Note: the PDK is modified. The flow below ran on ASAP7 with modified .lib files, in which the cells' delays, pin capacitances and power were randomly rescaled. The results are therefore not those of the original ASAP7. The other PDK files (.lef, .gds, wire RC) are unchanged.

$ cat config.mk
export PLATFORM = asap7
export DESIGN_NAME = circle_job_sched
export DESIGN_NICKNAME = d
export VERILOG_FILES = /design/src/rtl/circle_job_sched.sv
export SDC_FILE = /design/constraint.sdc
export NUM_CORES = 1
export LEC_CHECK = 0
export BC_NLDM_LIB_FILES = /design/modified/asap7sc7p5t_AO_RVT_FF_nldm_211120.lib /design/modified/asap7sc7p5t_INVBUF_RVT_FF_nldm_220122.lib /design/modified/asap7sc7p5t_OA_RVT_FF_nldm_211120.lib /design/modified/asap7sc7p5t_SIMPLE_RVT_FF_nldm_211120.lib /design/modified/asap7sc7p5t_SEQ_RVT_FF_nldm_220123.lib
export BUFFER_PORTS_ARGS = -buffer_cell BUFx2_ASAP7_75t_R
export CORE_MARGIN = 2
export CORE_UTILIZATION = 53
export CORNER = BC
export CTS_CLUSTER_DIAMETER = 8
export DETAILED_ROUTE_END_ITERATION = 7
export PLACE_DENSITY_LB_ADDON = 0.25
export SYNTH_ARGS = -nofsm -noshare
export SYNTH_HDL_FRONTEND = slang
export SYNTH_SLANG_ARGS = --single-unit
$ cat constraint.sdc
# times in ps, capacitances in fF
create_clock -name clk -period 260 [get_ports clk]
set_input_delay 52 -clock clk [delete_from_list [all_inputs] [get_ports clk]]
set_output_delay 52 -clock clk [all_outputs]
set_load 1 [all_outputs]
$ cat src/rtl/circle_job_sched.sv
// Queues circle draw jobs and runs them one at a time on a single circle engine,
// pulsing the engine's reset before each job and aborting jobs that overrun a cycle budget.
module circle_job_sched #(
  parameter int unsigned DEPTH      = 4,
  parameter int unsigned MAX_CYCLES = 4096
) (
  input  logic        clk,
  input  logic        rst,
  input  logic        req_valid,
  output logic        req_ready,
  input  logic [2:0]  req_colour,
  input  logic [7:0]  req_cx,
  input  logic [6:0]  req_cy,
  input  logic [7:0]  req_radius,
  output logic        eng_rst_n,
  output logic        eng_start,
  output logic [2:0]  eng_colour,
  output logic [7:0]  eng_cx,
  output logic [6:0]  eng_cy,
  output logic [7:0]  eng_radius,
  input  logic        eng_done,
  input  logic [7:0]  eng_x,
  input  logic [6:0]  eng_y,
  input  logic        eng_plot,
  output logic [7:0]  vga_x,
  output logic [6:0]  vga_y,
  output logic [2:0]  vga_colour,
  output logic        vga_plot,
  output logic        busy,
  output logic [7:0]  jobs_done,
  output logic [15:0] pixels,
  output logic        err
);
  localparam int unsigned PtrW = $clog2(DEPTH);
  localparam int unsigned WdW  = $clog2(MAX_CYCLES);
  localparam logic [PtrW:0]  Full   = (PtrW + 1)'(DEPTH);
  localparam logic [WdW-1:0] WdLast = WdW'(MAX_CYCLES - 1);

  typedef enum logic [1:0] {StIdle, StClr, StRun, StDrain} state_e;

  state_e          r_state, w_state_next;
  logic [25:0]     r_mem [DEPTH];
  logic [PtrW-1:0] r_wptr, r_rptr;
  logic [PtrW:0]   r_count;
  logic [25:0]     r_job;
  logic [WdW-1:0]  r_wdog;
  logic [7:0]      r_jobs_done;
  logic [15:0]     r_pixels;
  logic            r_err;
  logic            w_push, w_pop, w_wd_hit, w_clr;

  assign req_ready = (r_count != Full);
  assign w_push    = req_valid && req_ready;
  assign w_pop     = (r_state == StIdle) && (r_count != '0);
  assign w_wd_hit  = (r_wdog == WdLast);

  always_comb begin
    w_state_next = r_state;
    eng_start    = 1'b0;
    w_clr        = 1'b0;
    unique case (r_state)
      StIdle:  if (w_pop) w_state_next = StClr;
      StClr: begin
        w_clr        = 1'b1;
        w_state_next = StRun;
      end
      StRun: begin
        eng_start = 1'b1;
        if (eng_done || w_wd_hit) w_state_next = StDrain;
      end
      StDrain: w_state_next = StIdle;
      default: w_state_next = StIdle;
    endcase
  end

  always_ff @(posedge clk or posedge rst) begin
    if (rst) r_state <= StIdle;
    else     r_state <= w_state_next;
  end

  // Storage needs no reset: only entries below count are ever read.
  always_ff @(posedge clk) begin
    if (w_push) r_mem[r_wptr] <= {req_colour, req_cx, req_cy, req_radius};
  end

  always_ff @(posedge clk or posedge rst) begin
    if (rst) begin
      r_wptr  <= '0;
      r_rptr  <= '0;
      r_count <= '0;
      r_job   <= '0;
    end else begin
      if (w_push) r_wptr <= r_wptr + PtrW'(1);
      if (w_pop) begin
        r_rptr <= r_rptr + PtrW'(1);
        r_job  <= r_mem[r_rptr];
      end
      case ({w_push, w_pop})
        2'b10:   r_count <= r_count + (PtrW + 1)'(1);
        2'b01:   r_count <= r_count - (PtrW + 1)'(1);
        default: r_count <= r_count;
      endcase
    end
  end

  // Watchdog holds at its limit rather than wrapping; DRAIN always follows.
  always_ff @(posedge clk or posedge rst) begin
    if (rst) begin
      r_wdog <= '0;
    end else if (r_state == StRun && !w_wd_hit) begin
      r_wdog <= r_wdog + WdW'(1);
    end else if (r_state == StDrain) begin
      r_wdog <= '0;
    end
  end

  always_ff @(posedge clk or posedge rst) begin
    if (rst) begin
      r_jobs_done <= '0;
      r_pixels    <= '0;
      r_err       <= 1'b0;
    end else begin
      if (r_state == StRun && eng_done) r_jobs_done <= r_jobs_done + 8'd1;
      else if (r_state == StRun && w_wd_hit) r_err <= 1'b1;
      if (vga_plot && r_pixels != 16'hFFFF) r_pixels <= r_pixels + 16'd1;
    end
  end

  assign eng_rst_n = ~rst & ~w_clr;
  assign {eng_colour, eng_cx, eng_cy, eng_radius} = r_job;
  assign vga_x      = eng_x;
  assign vga_y      = eng_y;
  assign vga_colour = eng_colour;
  assign vga_plot   = eng_plot & eng_start;
  assign busy       = (r_count != '0) || (r_state != StIdle);
  assign jobs_done  = r_jobs_done;
  assign pixels     = r_pixels;
  assign err        = r_err;

endmodule

$ cat asap7_excerpts/config.mk
# Excerpt of asap7/config.mk
# A value set with ?= is a default, which the design's own settings replace.
export DONT_USE_CELLS          = *x1p*_ASAP7* *xp*_ASAP7*
export DONT_USE_CELLS          += SDF* ICG*
export MIN_ROUTING_LAYER       ?= M2
export MIN_CLK_ROUTING_LAYER   ?= M4
export MAX_ROUTING_LAYER       ?= M7
$ cat asap7_excerpts/tech.lef
# Excerpt of asap7/lef/asap7_tech_1x_201209.lef
LAYER M2
  TYPE ROUTING ;
  DIRECTION HORIZONTAL ;
  WIDTH 0.018 ;
  PITCH 0.045 0.036 ;
END M2
LAYER M3
  TYPE ROUTING ;
  DIRECTION VERTICAL ;
  PITCH 0.036 ;
  WIDTH 0.018 ;
END M3
LAYER M4
  TYPE ROUTING ;
  DIRECTION HORIZONTAL ;
  PITCH 0.048 ;
  WIDTH 0.024 ;
END M4
LAYER M5
  TYPE ROUTING ;
  DIRECTION VERTICAL ;
  PITCH 0.048 ;
  WIDTH 0.024 ;
END M5
LAYER M6
  TYPE ROUTING ;
  DIRECTION HORIZONTAL ;
  PITCH 0.064 ;
  WIDTH 0.032 ;
END M6
LAYER M7
  TYPE ROUTING ;
  DIRECTION VERTICAL ;
  PITCH 0.064 ;
  WIDTH 0.032 ;
  TYPE ROUTING ;
  DIRECTION VERTICAL ;
END M7
# Excerpt of asap7/lef/asap7sc7p5t_28_R_1x_220121a.lef
SITE asap7sc7p5t
  CLASS CORE ;
  SIZE 0.054 BY 0.270 ;
END asap7sc7p5t
$ cat asap7_excerpts/setRC.tcl
# Excerpt of asap7/setRC.tcl
# kohm/um and fF/um, for estimates until the routed wires are extracted.
set_layer_rc -layer M2 -resistance 4.62311E-02 -capacitance 1.84542E-01
set_layer_rc -layer M3 -resistance 3.63251E-02 -capacitance 1.53955E-01
set_layer_rc -layer M4 -resistance 2.03083E-02 -capacitance 1.89434E-01
set_layer_rc -layer M5 -resistance 1.93005E-02 -capacitance 1.71593E-01
set_layer_rc -layer M6 -resistance 1.18619E-02 -capacitance 1.76146E-01
set_layer_rc -layer M7 -resistance 1.25311E-02 -capacitance 1.47030E-01
set_wire_rc -signal -resistance 3.23151E-02 -capacitance 1.73323E-01
set_wire_rc -clock -resistance 5.13971E-02 -capacitance 1.44549E-01
$ cat asap7_excerpts/modified/cells.lib
/* Modified .lib (not the original ASAP7 values) */
/* Excerpt of the modified library that the flow read. It holds, for a selection of cell families,
   the type with the most instances after synthesis (run 1). It also covers part of the worst setup
   path after synthesis (run 1). Delay tables are given for some arcs of that path, cut to the rows
   and columns near its slews and loads. Of an arc's conditions, only those that set its delay on
   the path are kept. The other tables are samples, cut to their first index points. Units and
   nominal conditions, the same in each file, are given once. Everything else is left out. */
/* /design/modified/asap7sc7p5t_AO_RVT_FF_nldm_211120.lib (modified) */
library (asap7sc7p5t_AO_RVT_FF_nldm_211120) {
  delay_model : table_lookup;
  capacitive_load_unit (1,ff);
  leakage_power_unit : "1pW";
  time_unit : "1ps";
  voltage_unit : "1V";
  input_threshold_pct_fall : 50;
  input_threshold_pct_rise : 50;
  nom_voltage : 0.77;
  output_threshold_pct_fall : 50;
  output_threshold_pct_rise : 50;
  slew_lower_threshold_pct_fall : 10;
  slew_lower_threshold_pct_rise : 10;
  slew_upper_threshold_pct_fall : 90;
  slew_upper_threshold_pct_rise : 90;
  lu_table_template (delay_template_7x7_x1) {
    variable_1 : input_net_transition;
    variable_2 : total_output_net_capacitance;
  }
  power_lut_template (power_template_7x7_x1) {
    variable_1 : input_transition_time;
    variable_2 : total_output_net_capacitance;
  }
  cell (AO21x1_ASAP7_75t_R) {
    area : 0.08748;
    leakage_power () {
      value : 164.03;
    }
    pin (Y) {
      direction : output;
      function : "(A1 * A2) + (B)";
      timing () {
        related_pin : "A1";
        timing_sense : positive_unate;
        timing_type : combinational;
        cell_rise (delay_template_7x7_x1) {
          index_1 ("5, 10");
          index_2 ("0.72, 1.44");
          values ( \
            "16.9816, 20.1143", \
            "18.1907, 21.3286" \
          );
        }
      }
      internal_power () {
        related_pin : "B";
        when : "(!A1 * !A2)";
        rise_power (power_template_7x7_x1) {
          index_1 ("5, 10");
          index_2 ("0.72, 1.44, 2.88");
          values ( \
            "0.161932, 0.16955, 0.176156", \
            "0.154157, 0.160425, 0.167263" \
          );
        }
      }
    }
    pin (A1) {
      direction : input;
      capacitance : 0.483606;
    }
    pin (A2) {
      direction : input;
      capacitance : 0.494655;
    }
    pin (B) {
      direction : input;
      capacitance : 0.494881;
    }
  }
}
/* /design/modified/asap7sc7p5t_INVBUF_RVT_FF_nldm_220122.lib (modified) */
library (asap7sc7p5t_INVBUF_RVT_FF_nldm_211120) {
  lu_table_template (delay_template_7x7_x1) {
    variable_1 : input_net_transition;
    variable_2 : total_output_net_capacitance;
  }
  cell (BUFx2_ASAP7_75t_R) {
    area : 0.0729;
    leakage_power () {
      value : 118.291;
    }
    pin (Y) {
      direction : output;
      function : "A";
      timing () {
        related_pin : "A";
        timing_sense : positive_unate;
        timing_type : combinational;
        cell_rise (delay_template_7x7_x1) {
          index_1 ("5, 10");
          index_2 ("1.44, 2.88, 5.76");
          values ( \
            "15.0146, 17.7206, 22.5189", \
            "16.8187, 19.5178, 24.319" \
          );
        }
      }
    }
    pin (A) {
      direction : input;
      capacitance : 0.461634;
    }
  }
  cell (INVx1_ASAP7_75t_R) {
    area : 0.04374;
    leakage_power () {
      value : 38.8133;
    }
    pin (Y) {
      direction : output;
      function : "!A";
      timing () {
        related_pin : "A";
        timing_sense : negative_unate;
        timing_type : combinational;
        cell_rise (delay_template_7x7_x1) {
          index_1 ("5, 10");
          index_2 ("23.04, 46.08");
          values ( \
            "66.3622, 129.019", \
            "67.9964, 130.746" \
          );
        }
      }
    }
    pin (A) {
      direction : input;
      capacitance : 0.711065;
    }
  }
}
/* /design/modified/asap7sc7p5t_OA_RVT_FF_nldm_211120.lib (modified) */
library (asap7sc7p5t_OA_RVT_FF_nldm_211120) {
  lu_table_template (delay_template_7x7_x1) {
    variable_1 : input_net_transition;
    variable_2 : total_output_net_capacitance;
  }
  cell (OA21x2_ASAP7_75t_R) {
    area : 0.10206;
    leakage_power () {
      value : 191.797;
    }
    pin (Y) {
      direction : output;
      function : "(A1 * B) + (A2 * B)";
      timing () {
        related_pin : "B";
        timing_sense : positive_unate;
        timing_type : combinational;
        when : "(A1 * !A2)";
        cell_rise (delay_template_7x7_x1) {
          index_1 ("160, 320");
          index_2 ("1.44, 2.88");
          values ( \
            "25.4611, 27.7861", \
            "30.7632, 33.3461" \
          );
        }
      }
    }
    pin (A1) {
      direction : input;
      capacitance : 0.513236;
    }
    pin (A2) {
      direction : input;
      capacitance : 0.538247;
    }
    pin (B) {
      direction : input;
      capacitance : 0.528146;
    }
  }
}
/* /design/modified/asap7sc7p5t_SIMPLE_RVT_FF_nldm_211120.lib (modified) */
library (asap7sc7p5t_SIMPLE_RVT_FF_nldm_250407) {
  lu_table_template (delay_template_7x7) {
    variable_1 : input_net_transition;
    variable_2 : total_output_net_capacitance;
  }
  power_lut_template (power_template_7x7) {
    variable_1 : input_transition_time;
    variable_2 : total_output_net_capacitance;
  }
  cell (AND3x1_ASAP7_75t_R) {
    area : 0.08748;
    cell_leakage_power : 119.292;
    leakage_power () {
      value : 119.292;
    }
    pin (Y) {
      direction : output;
      function : "(A * B * C)";
      timing () {
        related_pin : "A";
        timing_sense : positive_unate;
        timing_type : combinational;
        cell_rise (delay_template_7x7) {
          index_1 ("5, 10, 20");
          index_2 ("0.72, 1.44, 2.88");
          values ( \
            "14.431, 16.7764, 20.7813", \
            "15.5814, 17.9138, 21.9125", \
            "17.8619, 20.2065, 24.2178" \
          );
        }
      }
      internal_power () {
        related_pin : "C";
        rise_power (power_template_7x7) {
          index_1 ("5, 10");
          index_2 ("0.72, 1.44, 2.88");
          values ( \
            "0.398338, 0.409155, 0.422209", \
            "0.386592, 0.397293, 0.410387" \
          );
        }
      }
    }
    pin (A) {
      direction : input;
      capacitance : 0.457325;
    }
    pin (B) {
      direction : input;
      capacitance : 0.428713;
    }
    pin (C) {
      direction : input;
      capacitance : 0.451792;
    }
  }
  cell (NAND2x1_ASAP7_75t_R) {
    area : 0.08748;
    cell_leakage_power : 102.232;
    leakage_power () {
      value : 102.232;
    }
    pin (Y) {
      direction : output;
      function : "(!A) + (!B)";
      timing () {
        related_pin : "A";
        timing_sense : negative_unate;
        timing_type : combinational;
        cell_rise (delay_template_7x7) {
          index_1 ("5, 10");
          index_2 ("0.72, 1.44");
          values ( \
            "7.83249, 9.85477", \
            "9.48792, 11.5223" \
          );
        }
      }
    }
    pin (A) {
      direction : input;
      capacitance : 1.02503;
    }
    pin (B) {
      direction : input;
      capacitance : 1.02652;
    }
  }
  cell (NOR2x1_ASAP7_75t_R) {
    area : 0.08748;
    cell_leakage_power : 64.2221;
    leakage_power () {
      value : 64.2221;
    }
    pin (Y) {
      direction : output;
      function : "(!A * !B)";
      timing () {
        related_pin : "A";
        timing_sense : negative_unate;
        timing_type : combinational;
        cell_rise (delay_template_7x7) {
          index_1 ("5, 10");
          index_2 ("0.72, 1.44");
          values ( \
            "5.28561, 6.75721", \
            "6.23502, 7.75359" \
          );
        }
      }
    }
    pin (A) {
      direction : input;
      capacitance : 1.10033;
    }
    pin (B) {
      direction : input;
      capacitance : 1.11523;
    }
  }
  cell (OR3x1_ASAP7_75t_R) {
    area : 0.08748;
    cell_leakage_power : 71.3506;
    leakage_power () {
      value : 71.3506;
    }
    pin (Y) {
      direction : output;
      function : "(A) + (B) + (C)";
      timing () {
        related_pin : "A";
        timing_sense : positive_unate;
        timing_type : combinational;
        cell_rise (delay_template_7x7) {
          index_1 ("5, 10");
          index_2 ("0.72, 1.44, 2.88");
          values ( \
            "12.3821, 14.962, 19.7976", \
            "14.1263, 16.7095, 21.5544" \
          );
        }
      }
    }
    pin (A) {
      direction : input;
      capacitance : 0.555641;
    }
    pin (B) {
      direction : input;
      capacitance : 0.521209;
    }
    pin (C) {
      direction : input;
      capacitance : 0.549328;
    }
  }
  cell (TIEHIx1_ASAP7_75t_R) {
    area : 0.04374;
    cell_leakage_power : 1.19349;
    leakage_power () {
      value : 1.19349;
    }
    pin (H) {
      direction : output;
      function : "1";
    }
  }
  cell (XNOR2x2_ASAP7_75t_R) {
    area : 0.16038;
    cell_leakage_power : 179.063;
    leakage_power () {
      value : 179.063;
    }
    pin (Y) {
      direction : output;
      function : "(A * B) + (!A * !B)";
      timing () {
        related_pin : "A";
        timing_sense : non_unate;
        timing_type : combinational;
        cell_rise (delay_template_7x7) {
          index_1 ("5, 10, 20");
          index_2 ("1.44, 2.88, 5.76");
          values ( \
            "20.3206, 22.5426, 26.532", \
            "21.4529, 23.6802, 27.6656", \
            "23.4346, 25.6591, 29.6548" \
          );
        }
      }
    }
    pin (A) {
      direction : input;
      capacitance : 0.746746;
    }
    pin (B) {
      direction : input;
      capacitance : 0.699895;
    }
  }
}
/* /design/modified/asap7sc7p5t_SEQ_RVT_FF_nldm_220123.lib (modified) */
library (asap7sc7p5t_SEQ_RVT_FF_nldm_220123) {
  lu_table_template (delay_template_7x7) {
    variable_1 : input_net_transition;
    variable_2 : total_output_net_capacitance;
  }
  power_lut_template (passive_power_template_7x1) {
    variable_1 : input_transition_time;
  }
  cell (DFFHQNx1_ASAP7_75t_R) {
    area : 0.2916;
    leakage_power () {
      value : 283.312;
    }
    pin (QN) {
      direction : output;
      function : "IQN";
      timing () {
        related_pin : "CLK";
        timing_sense : non_unate;
        timing_type : rising_edge;
        cell_rise (delay_template_7x7) {
          index_1 ("5, 10, 20");
          index_2 ("0.72, 1.44");
          values ( \
            "28.6917, 31.5233", \
            "30.0286, 32.8264", \
            "32.2079, 35.0412" \
          );
        }
      }
    }
    pin (CLK) {
      direction : input;
      capacitance : 0.448929;
      internal_power () {
        when : "(!D * !QN)";
        fall_power (passive_power_template_7x1) {
          index_1 ("5, 10, 20");
          values ( \
            "1.04381, 1.03539, 1.02789" \
          );
        }
      }
    }
    pin (D) {
      direction : input;
      capacitance : 0.534361;
    }
    ff (IQN,IQNN) {
      clocked_on : "CLK";
      next_state : "!D";
    }
  }
}
# results with the modified .lib
## Word-level counts from Yosys, hierarchy flattened

Memories as Yosys holds them, arrays and structs flattened. A register that Yosys moved wholly into a read port is not among the register bits.
Cells that the tools add are included.

- RAM bits: 104
- Word-level logic and storage cells: 57
- Register bits after elaboration: 46
- Memories kept: 1
- Output and inout bits: 74

Memories:

| name | words | width | rd ports | clocked after memory_dff | write ports | RTL line | text |
|---|---|---|---|---|---|---|---|
| r_mem | 4 | 26 | 1 | 1 | 1 | 42 | `logic [25:0] r_mem [DEPTH];` |

- $add $sub $neg: 7
- Equal/unequal tests: 10
- Bitwise logic cells: 5
- Reductions and logical operators: 16
- Multiplexer cells: 10

Operators by type and width:

| operator | count |
|---|---|
| 12-bit two-way mux | 2 |
| 16-bit by 1-bit adder with 16-bit output, second input constant | 1 |
| 16-bit != test, second input constant | 1 |
| 12-bit by 1-bit adder with 12-bit output, second input constant | 1 |
| 12-bit == test, second input constant | 1 |
| 8-bit by 1-bit adder with 8-bit output, second input constant | 1 |
| 2-bit case mux with 4 select lines | 1 |
| 2-bit == test, second input constant | 3 |
| 1-bit logical AND | 6 |
| 3-bit case mux with 2 select lines | 1 |
| 2-bit nonzero test | 3 |
| 2-bit by 1-bit adder with 2-bit output, second input constant | 2 |
| 2-bit by 1-bit == test with 1-bit output, second input constant | 2 |
| 1-bit two-way mux | 4 |
| 2-bit two-way mux | 2 |
| 2-bit != test, second input constant | 2 |
| 2-bit AND reduction | 2 |
| 3-bit by 1-bit adder with 3-bit output, second input constant | 1 |
| 3-bit != test, second input constant | 1 |
| 1-bit NOT | 3 |
| 3-bit nonzero test | 1 |
| 3-bit by 1-bit subtractor with 3-bit output, second input constant | 1 |
| 1-bit bitwise AND | 2 |
| 2-bit zero test | 1 |
| 2 further kinds | 3 |

## Logic depth before layout (Yosys ltp)

Gate-level depths: netlist (run 1).

- Depth after elaboration: 4
- Depth in mapped cells: 8

## Least setup slack after synthesis (run 1)

OpenSTA, ideal clock, no wires.

- Path kind: input to output
- From: input port rst
- To: output port eng_rst_n
- Stages: 2
- Slack: -12.3 ps
- Arrival time: 220.3 ps
- Buffers on the path: 0
- Cells stage by stage: INVx1 -> OA21x2

- Longest elaborated chain between the ends: 2

Ends and longest elaborated chain:

| what | RTL line | text |
|---|---|---|
| from (decl) | 8 | `input logic rst,` |
| 1-bit NOT | 129 | `assign eng_rst_n = ~rst & ~w_clr;` |
| 1-bit bitwise AND | 129 |  |
| to (decl) | 15 | `output logic eng_rst_n,` |

Every way passes these cells.

## Final worst setup path (run 1)

- From: register r_state[0]
- To: output port vga_plot

- Longest elaborated chain between the ends: 3

Ends and longest elaborated chain:

| what | RTL line | text |
|---|---|---|
| from (decl) | 41 | `state_e r_state, w_state_next;` |
| from (signal assigned) | 77 | `if (rst) r_state <= StIdle;` |
| from (signal assigned) | 78 | `else r_state <= w_state_next;` |
| 2-bit == test | 61 | `unique case (r_state)` |
| 1-bit two-way mux | 61 |  |
| 1-bit bitwise AND | 134 | `assign vga_plot = eng_plot & eng_start;` |
| to (decl) | 28 | `output logic vga_plot,` |

Every way passes these cells.

## Cells and area after synthesis (run 1), for the excerpt's cell types

Cells by type:

| library cell | count | area of all instances (um^2) |
|---|---|---|
| INVx1 | 182 | 7.961 |
| AND3x1 | 123 | 10.760 |
| AO21x1 | 114 | 9.973 |
| DFFHQNx1 | 104 | 30.326 |
| BUFx2 | 96 | 6.998 |
| NAND2x1 | 64 | 5.599 |
| OA21x2 | 47 | 4.797 |
| OR3x1 | 28 | 2.449 |
| XNOR2x2 | 23 | 3.689 |
| NOR2x1 | 15 | 1.312 |
| TIEHIx1 | 1 | 0.044 |
| other types (21) | 184 | 40.780 |
| total | 981 | 124.688 |

## Slew, load and delay along the worst setup path after synthesis (run 1)

OpenSTA, ideal clock, no wires.

- Path kind: input to output
- Input arrival: 52.0 ps

Arcs:

| library cell | arc | edges | input slew (ps) | load capacitance (fF) | cell delay (ps) | output arrival (ps) |
|---|---|---|---|---|---|---|
| INVx1 | A->Y | fall->rise | 0.0 | 50.24 | 138.6 | 190.6 |
| OA21x2 | B->Y | rise->rise | 310.3 | 1.00 | 29.7 | 220.3 |

- Arrival time: 220.3 ps
- Required time: 208.0 ps
- Slack: -12.3 ps

# results with the modified .lib
==> results.ini, run 1 <==
[outcome]
outcome = finished clean

[clock_network]
clockBufferDepth = 2
cts_root_buffer = BUFx4
cts_num_sinks = 176
clock_latency_ps = 71
htreeDepth = 4
cts_tree = done
cts_made_buffers = 17
clk_pin_slew_ps = 15

[floorplan]
num_rows = 56
chipWidth_um = 19.34
chipHeight_um = 19.34
coreArea_sq_um = 231.1
io_pins = 120
start_util_pct = 53.96
die-area_sq_um = 374.0

[finish]
drive_gt1_share_pct = 25.34
multi_input_area_sq_um = 51.26
fin_nets = 1130
final_area_sq_um = 139.4
syn2layout_area_growth_pct = 11.83
final_cell_mix = 178 x INVx1, 123 x AND3x1, 114 x AO21x1, 104 x DFFHQNx1, 90 x BUFx2
fill_cells = 1274
final_common_cell = INVx1
seqCellArea_sq_um = 57.62
instances_no_fill = 1209
antennaDiodeCount = 0

[logic_synthesis]
syn_inst = 981
synth-seq-cells = 176
synthXorXnorAreaFrac_pct = 3.087
synth_cell_types = 32
synth-compound-area-share_pct = 18.95
yosys.area_share.simple_pct = 19.06
synthAdderAreaFrac_pct = 0
syn-cell-area_sq_um = 124.7
synth_comb_area_leader = simple AND/OR/NAND/NOR gates
synth_area_per_cell_sq_um = 0.1271
async_reset_ff_share_pct = 40.91
synthFlopType = DFFHQNx1
yosysWarnings = 1
yosysSeqAreaShare_pct = 46.21

[place]
gp_congestion = 0.5471
place_inst = 1173
port_buffers = 89
hpwlAfterDp_um = 1635
placed_area_sq_um = 132.1

[worst_setup_path]
worstReg2RegStart = pixels[0]$_DFFE_PP0P_
reg2reg_slack_ps = 28
required_ps = 208
critPathKind = reg -> out
rr_worst_depth = 4
cp_max_fo = 6
cp-start-kind = flip-flop
cp-end-kind = output port
critical_path_arrival_ps = 192
r2r_end = pixels[14]$_DFFE_PP0P_

[route]
firstDrtPassIters = 4
wl_per_cell_um = 2.007
vias = 8393
m4_length_um = 234
wl_m3_um = 1146
drt_iter0_markers = 339
drt-vias-per-instance = 6.942
drt-m2-wl_um = 973
drtAntennaViolNets = 0
routed_wl_um = 2427
route.detailed.drc = 0

[timing]
fin_crit_sh_pct = 93.90
setup_violations = 0
tns_ps = 0
max_freq_ghz = 4.096
layout_min_cycle_time_ps = 244.1
tightest_slew_ps = 105.2
final_max_slew_viol_count = 0
slew_headroom_pct = 67.14
hold_viol = 0
rsz0062_at_grt = false
fin_skew_ps = 6.478

[power_and_ir_drop]
p_leak_uw = 0.1261
peakVddDrop_mv = 12.58
p_per_area_mw_per_mm2 = 48720

[worst_hold_path]
holdCritStartpoint = req_cx[7]
min_path_cells = 3
hold_class = in -> reg
hold_path_end = r_mem[0][22]$_DFFE_PP_

[grt]
grt.total_usage_pct = 7.816
grt_pass1_wl_um = 3805
overflow = 0
grt_max_degree = 73
grt_pass1_vias = 7592

[job]
drv_cap = 0

routing by layer:
| layer | part of all wire, % | track usage, % |
|---|---|---|
| M7 | 0 | 0 |
| M6 | 0 | 0.03295 |
| M5 | 3.0 | 1.946 |
| M4 | 9.6 | 2.723 |
| M3 | 47 | 15.47 |
| M2 | 40 | 18.02 |
cell families after synthesis:
group           Yosys count
buf+inv                 285
simple gates            263
compound gates          232
flops                   176
xor+xnor                 24
other cells               1
synth_stat cells (15+ instances only):
master,n,area [sq um]
AND3x1,123,10.76
AO21x1,114,9.973
AO221x1,17,2.479
BUFx2,96,6.998
DFFASRHQNx1,72,27.29
DFFHQNx1,104,30.33
INVx1,182,7.961
NAND2x1,64,5.599
NOR2x1,15,1.312
OA211x2,42,4.899
OA21x2,47,4.797
OR3x1,28,2.449
XNOR2x2,23,3.689
final cells by class:
type                    instances  area share (%)
repair buffers                116           6.587
clock inverters                10          0.9933
inverters                     182           5.751
tie cells                      72           2.258
flip-flops and latches        176           41.32
clock buffers                  22           3.984
multi-input cells             519           36.76
well taps                     112           2.342
worst max-delay path by stage:
stage                           start                      to  depth (start not counted)
6_report       r_state[0]$_DFFE_PP0P_                vga_plot                          4
5_1_grt        r_state[0]$_DFFE_PP0P_                vga_plot                          4
4_1_cts        r_state[0]$_DFFE_PP0P_                vga_plot                          4
3_5_place_dp    pixels[3]$_DFFE_PP0P_  pixels[14]$_DFFE_PP0P_                          4
3_3_place_gp    pixels[3]$_DFFE_PP0P_  pixels[14]$_DFFE_PP0P_                          4
2_1_floorplan   pixels[4]$_DFFE_PP0P_  pixels[12]$_DFFE_PP0P_                          6
registers in the layout, summed over array words and instances (netlist names):
signal     cells
r_count        3
jobs_done      8
r_wptr         2
pixels        16
r_mem        104
r_job         26
err            1
r_wdog        12
r_rptr         2
r_state        2
per-stage QoR:
| step | hold slack (ps) | setup WS [ps] | util, % | power [uW] |
|---|---|---|---|---|
| after floorplan | 32.55 | 52.10 | - | 5165 |
| after global routing | 8.226 | 4.692 | 60.35 | 6988 |
| after detailed placement | 34.78 | 35.70 | 57.17 | 5448 |
| final | 12.30 | 15.85 | 60.35 | 6794 |
| after CTS | 1.813 | 0.2813 | 60.29 | 6816 |
| after global placement | 35.28 | 37.81 | 57.17 | 5424 |
where the power goes:
group / switching, uW / total [uW] / internal (uW)
Combinational: 1030 / 2540 / 1510
Clock: 389 / 1380 / 991
Sequential: 295 / 2870 / 2580
repair_timing:
item | CTS | global route
endpoints found under the setup margin | 2 | 2
gates resized for setup | 0 | 4
pin swaps | 0 | 1
hold endpoints to repair | 0 | 1
hold buffers | 0 | 1
setup buffers | 3 | 0
critical path, cell delays in order (launching register included):
cell	delay [ps]
DFFASRHQNx1	42
INVx2	12
OR3x2	38
INVx2	13
BUFx2	18
No activity file was read; power rests on OpenSTA's default activity.
==> run 2, diff against run 1 <==
CORE_UTILIZATION = 54   (was 53)
CTS_BUF_LIST = BUFx8_ASAP7_75t_R   (was not set)
# results with the modified .lib
==> results.ini, run 2 (synthesis results as in run 1) <==
[timing]
rsz0062_at_grt = false
setup_violations = 0  ; unchanged
hold_viol = 0  ; unchanged
slew_headroom_pct = 47.04  ; -20 points
fin_ws_ps = 18.49  ; +2.640 ps
tns_ps = 0  ; unchanged
tightest_slew_ps = 169.5  ; +64.31 ps
fin_crit_sh_pct = 92.89  ; -1.0 points
fin_skew_ps = 3.861  ; -2.617 ps
max_freq_ghz = 4.141  ; +1.1%
layout_min_cycle_time_ps = 241.5  ; -2.640 ps
final_max_slew_viol_count = 0  ; unchanged

[clock_network]
cts_num_sinks = 176  ; unchanged
clockBufferDepth = 2  ; unchanged
hold_buffers = 0  ; unchanged
cts_tree = done
clock_latency_ps = 55  ; -15 ps
clk_pin_slew_ps = 16  ; about the same
ctsResizeCount = 0  ; unchanged
cts_setup_buffers = 1  ; -2
cts_root_buffer = BUFx8
cts_made_buffers = 17  ; unchanged
htreeDepth = 4  ; unchanged

[worst_setup_path]
rr_worst_depth = 4  ; unchanged
cp_max_fo = 6  ; unchanged
cp-end-kind = output port
critical-path-slowest-cell = DFFASRHQNx1
cp-start-kind = flip-flop
slowest_delay_ps = 40  ; -2 ps
critPathKind = reg -> out
critical_path_arrival_ps = 190  ; -3 ps
required_ps = 208  ; about the same
cpMostUsedCell = INVx1
critical_path.cell_chain = INVx1 > OR3x1 > INVx1 > BUFx2
reg2reg_slack_ps = 31  ; +3 ps

[finish]
drive_gt1_share_pct = 24.63  ; -0.71 points
final_util_pct = 60.99  ; +0.65 points
syn2layout_area_growth_pct = 9.834
largest_reg_flops = 104  ; unchanged
final_common_cell = INVx1
final_cell_mix = 181 x INVx1, 123 x AND3x1, 114 x AO21x1, 104 x DFFHQNx1, 89 x BUFx2
fin_nets = 1125  ; -0.44%
final_area_sq_um = 137.0  ; -1.8%
antennaDiodeCount = 0  ; unchanged
top_register = r_mem

[outcome]
outcome = finished clean

[route]
route.detailed.drc = 0  ; unchanged
vias = 8516  ; +1.5%
drtAntennaViolNets = 0  ; unchanged
drt_iter0_markers = 250  ; -26%
drt-vias-per-instance = 7.085  ; +2.1%
firstDrtPassIters = 4  ; unchanged
routed_wl_um = 2417  ; -0.41%
wl_per_cell_um = 2.011  ; +0.17%

[floorplan]
chipWidth_um = 19.20  ; -0.74%
die-area_sq_um = 368.4  ; -1.5%
start_util_pct = 55.53  ; +1.6 points
io_pins = 120  ; unchanged
coreArea_sq_um = 224.5  ; -2.8%
num_rows = 55  ; -1.8%
chipHeight_um = 19.20  ; -0.74%

[power_and_ir_drop]
p_per_area_mw_per_mm2 = 46170  ; -5.2%
power_uw = 6323  ; -6.9%
p_leak_uw = 0.1218  ; -3.4%
peakVddDrop_mv = 13.88  ; +10%

[place]
hpwlAfterDp_um = 1616  ; -1.2%
gp_congestion = 0.5544  ; +1.3%
port_buffers = 89  ; unchanged
dp_slack_ps = 35.42  ; -0.2788 ps
placed_area_sq_um = 131.6  ; -0.40%

[worst_hold_path]
hold_class = in -> reg
min_path_cells = 2  ; -1

[grt]
grt_pass1_wl_um = 3834  ; +0.76%
grt.total_usage_pct = 7.903  ; +0.088 points
grt_max_degree = 73  ; unchanged
overflow = 0  ; unchanged
grt_pass1_vias = 7522  ; -0.92%

[job]
drv_cap = 0  ; unchanged

[run 2: changes by cell type in the layout (fill, tap and decap cells not counted), moves of 2 or more]
cell | before | now
BUFx8 | 0 | 18
CKINVDCx6p67 | 0 | 3
BUFx10 | 16 | 0
BUFx24 | 5 | 0
CKINVDCx5p33 | 2 | 0
INVx5 | 4 | 2
INVx2 | 5 | 1
INVx6 | 1 | 4
BUFx6f | 6 | 1
INVx1 | 178 | 181
INVx4 | 1 | 3
[run 2: path summary, 6_finish.rpt]
| kind | endpoint | startpoint |
|---|---|---|
| setup reg to reg | pixels[14]$_DFFE_PP0P_ | pixels[3]$_DFFE_PP0P_ |
| hold / removal | r_state[0]$_DFFE_PP0P_ | eng_done |
| max in group asynchronous | r_job[0]$_DFFE_PP0P_ | rst |
| setup / recovery | vga_plot | r_state[0]$_DFFE_PP0P_ |
| hold reg to reg | pixels[15]$_DFFE_PP0P_ | pixels[15]$_DFFE_PP0P_ |
| min in group asynchronous | pixels[0]$_DFFE_PP0P_ | rst |
[run 2: per-layer routing]
layer,part of all wire [%],wire length [um],global-route usage [%]
M7,0,0,0
M6,0,0,0.04969
M4,10,245,2.603
M3,46,1115,14.98
M5,3.4,82,2.077
M2,40,972,19.09
[run 2: through the flow]
| step | hold WS [ps] | cells |
|---|---|---|
| after floorplan | 32.55 | 1052 |
| after global placement | 35.20 | 1169 |
| after detailed placement | 35.53 | 1169 |
| after CTS | 17.20 | 1202 |
| after global routing | 16.27 | 1202 |
| final | 18.69 | 1202 |
[run 2: critical path, delay by kind of cell, from the launching register on]
kind                   cells  cell delay, ps
buffers and inverters      3              58
DFF                        1              40
and+or+nand+nor            1              37
[run 2: report_power, final]
part | total, uW | switching (uW) | internal [uW]
Clock | 949 | 397 | 551
Sequential | 2860 | 291 | 2570
Combinational | 2510 | 1030 | 1480
[run 2: layout make-up]
type                            instances  area (sq um)
Multi-Input combinational cell        519         51.25
Fill cell                            1250         87.58
Timing Repair Buffer                  111         8.471
Sequential cell                       176         57.62
Clock buffer                           18         3.149
Inverter                              182         7.975
Tap cell                              110         3.208
Clock inverter                         14         2.129
Tie cell                               72         3.149
==> run 3, diff against run 2 <==
CTS_BUF_LIST = BUFx4_ASAP7_75t_R   (was BUFx8_ASAP7_75t_R)
# results with the modified .lib
==> results.ini, run 3 (synthesis results as in run 1) <==
[timing]
tightest_slew_ps = 170.3  ; +0.8142 ps
layout_min_cycle_time_ps = 248.6  ; +7.083 ps
max_freq_ghz = 4.023  ; -2.8%
fin_skew_ps = 4.659  ; +0.7976 ps
setup_violations = 0  ; unchanged
fin_ws_ps = 11.41  ; -7.083 ps
fin_crit_sh_pct = 95.61  ; +2.7 points
slew_headroom_pct = 46.79  ; -0.25 points
hold_viol = 0  ; unchanged
tns_ps = 0  ; unchanged
hold-worst-slack_ps = 6.874  ; -11.82 ps
rsz0062_at_grt = false
final_max_slew_viol_count = 0  ; unchanged

[floorplan]
coreArea_sq_um = 224.5  ; unchanged
die-area_sq_um = 368.4  ; unchanged
io_pins = 120  ; unchanged
chipWidth_um = 19.20  ; unchanged
chipHeight_um = 19.20  ; unchanged
start_util_pct = 55.53  ; unchanged
num_rows = 55  ; unchanged

[place]
placed_area_sq_um = 131.6  ; unchanged
dp_slack_ps = 35.42  ; unchanged
gp_congestion = 0.5544  ; unchanged
port_buffers = 89  ; unchanged
hpwlAfterDp_um = 1616  ; unchanged

[finish]
antennaDiodeCount = 0  ; unchanged
top_register = r_mem
fin_nets = 1125  ; unchanged
final_area_sq_um = 135.6  ; -0.98%
final_cell_mix = 180 x INVx1, 123 x AND3x1, 114 x AO21x1, 104 x DFFHQNx1, 89 x BUFx2
largest_reg_flops = 104  ; unchanged
drive_gt1_share_pct = 24.73  ; +0.092 points
fill_cells = 1266  ; +1.3%
syn2layout_area_growth_pct = 8.759
final_common_cell = INVx1

[power_and_ir_drop]
power_uw = 6080  ; -3.8%
p_leak_uw = 0.1198  ; -1.6%
p_per_area_mw_per_mm2 = 44830  ; -2.9%
peakVddDrop_mv = 11.43  ; -18%

[route]
wl_per_cell_um = 2.022  ; +0.54%
vias = 8493  ; -0.27%
firstDrtPassIters = 4  ; unchanged
route.detailed.drc = 0  ; unchanged
routed_wl_um = 2430  ; +0.54%
drt_iter0_markers = 251  ; +0.40%
drt-vias-per-instance = 7.066  ; -0.27%
drtAntennaViolNets = 0  ; unchanged

[grt]
overflow = 0  ; unchanged
grt.total_usage_pct = 7.926  ; +0.022 points
grt_pass1_wl_um = 3842  ; +0.21%
grt_max_degree = 73  ; unchanged
grt_pass1_vias = 7542  ; +0.27%

[clock_network]
cts_num_sinks = 176  ; unchanged
cts_tree = done
cts_root_buffer = BUFx4
clockBufferDepth = 2  ; unchanged
clk_pin_slew_ps = 24  ; +8 ps
cts_made_buffers = 17  ; unchanged
clock_latency_ps = 65  ; +10 ps
htreeDepth = 4  ; unchanged
hold_buffers = 0  ; unchanged

[worst_setup_path]
slowest_delay_ps = 41  ; +2 ps
cp_max_fo = 6  ; unchanged
rr_worst_depth = 4  ; unchanged
critical_path_arrival_ps = 197  ; +7 ps
reg2reg_slack_ps = 28  ; -3 ps
worstReg2RegStart = pixels[3]$_DFFE_PP0P_
critical-path-slowest-cell = DFFASRHQNx1
critical_path.cell_chain = INVx1 > OR3x1 > INVx2 > BUFx2
required_ps = 208  ; about the same
cp-start-kind = flip-flop
cp-end-kind = output port
r2r_end = pixels[14]$_DFFE_PP0P_
critPathKind = reg -> out

[worst_hold_path]
min_path_cells = 2  ; unchanged
hold_path_end = r_state[0]$_DFFE_PP0P_
holdCritStartpoint = eng_done
hold_class = in -> reg

[outcome]
outcome = finished clean

[job]
drv_cap = 0  ; unchanged

## run 3: cell count changes in the layout (fill, tap and decap cells not counted), sizes merged
cell / before / now
INV: 193 / 194
BUF: 129 / 128
## run 3: layout make-up
cell class	count	area (sq um)	share of cell area, %
flip-flops and latches	176	57.62	42.49
clock buffers	17	1.735	1.279
well taps	110	3.208	2.365
clock inverters	15	2.172	1.602
tie cells	72	3.149	2.322
multi-input cells	519	51.25	37.79
repair buffers	111	8.471	6.247
inverters	182	8.004	5.903
## run 3: worst max path at each step
stage                                       from                     end  depth (start not counted)
after global placement     pixels[3]$_DFFE_PP0P_  pixels[14]$_DFFE_PP0P_                          4
after CTS                 r_state[0]$_DFFE_PP0P_                vga_plot                          4
after floorplan            pixels[4]$_DFFE_PP0P_  pixels[12]$_DFFE_PP0P_                          6
after global routing      r_state[0]$_DFFE_PP0P_                vga_plot                          4
final                     r_state[0]$_DFFE_PP0P_                vga_plot                          4
after detailed placement   pixels[3]$_DFFE_PP0P_  pixels[14]$_DFFE_PP0P_                          4
## run 3: stage by stage
stage,utilization (%),cells
global placement,58.60,1169
floorplan,-,1052
finish,60.40,1202
global route,60.40,1202
CTS,60.38,1202
detailed placement,58.60,1169
## run 3: routing by layer
layer	global-route usage, %	vias to the layer above	share of wire, %	wire (um)
M1	-	3315	-	-
M7	0	-	0	0
M3	15.10	479	46	1123
M6	0.04969	0	0	0
M4	2.646	80	10	244
M2	18.93	4611	40	980
M5	2.175	8	3.3	81
## run 3: timing repair
item / 4_1_cts / 5_1_grt
setup buffers: 1 / 0
pin swaps: 0 / 1
setup endpoints to repair: 2 / 2
resized for setup: 0 / 2
## run 3: critical path: cells and delay by family (launching register included)
family	cells	cell delay, ps
buffers and inverters	3	50
flip-flops	1	41
AND/OR/NAND/NOR	1	39
## run 3: where the power goes
part           leakage (uW)  internal [uW]  switching (uW)  total (uW)
clock               0.00320            320             390         710
sequential           0.0465           2570             292        2860
combinational        0.0701           1480            1030        2510
total                 0.120           4370            1710        6080
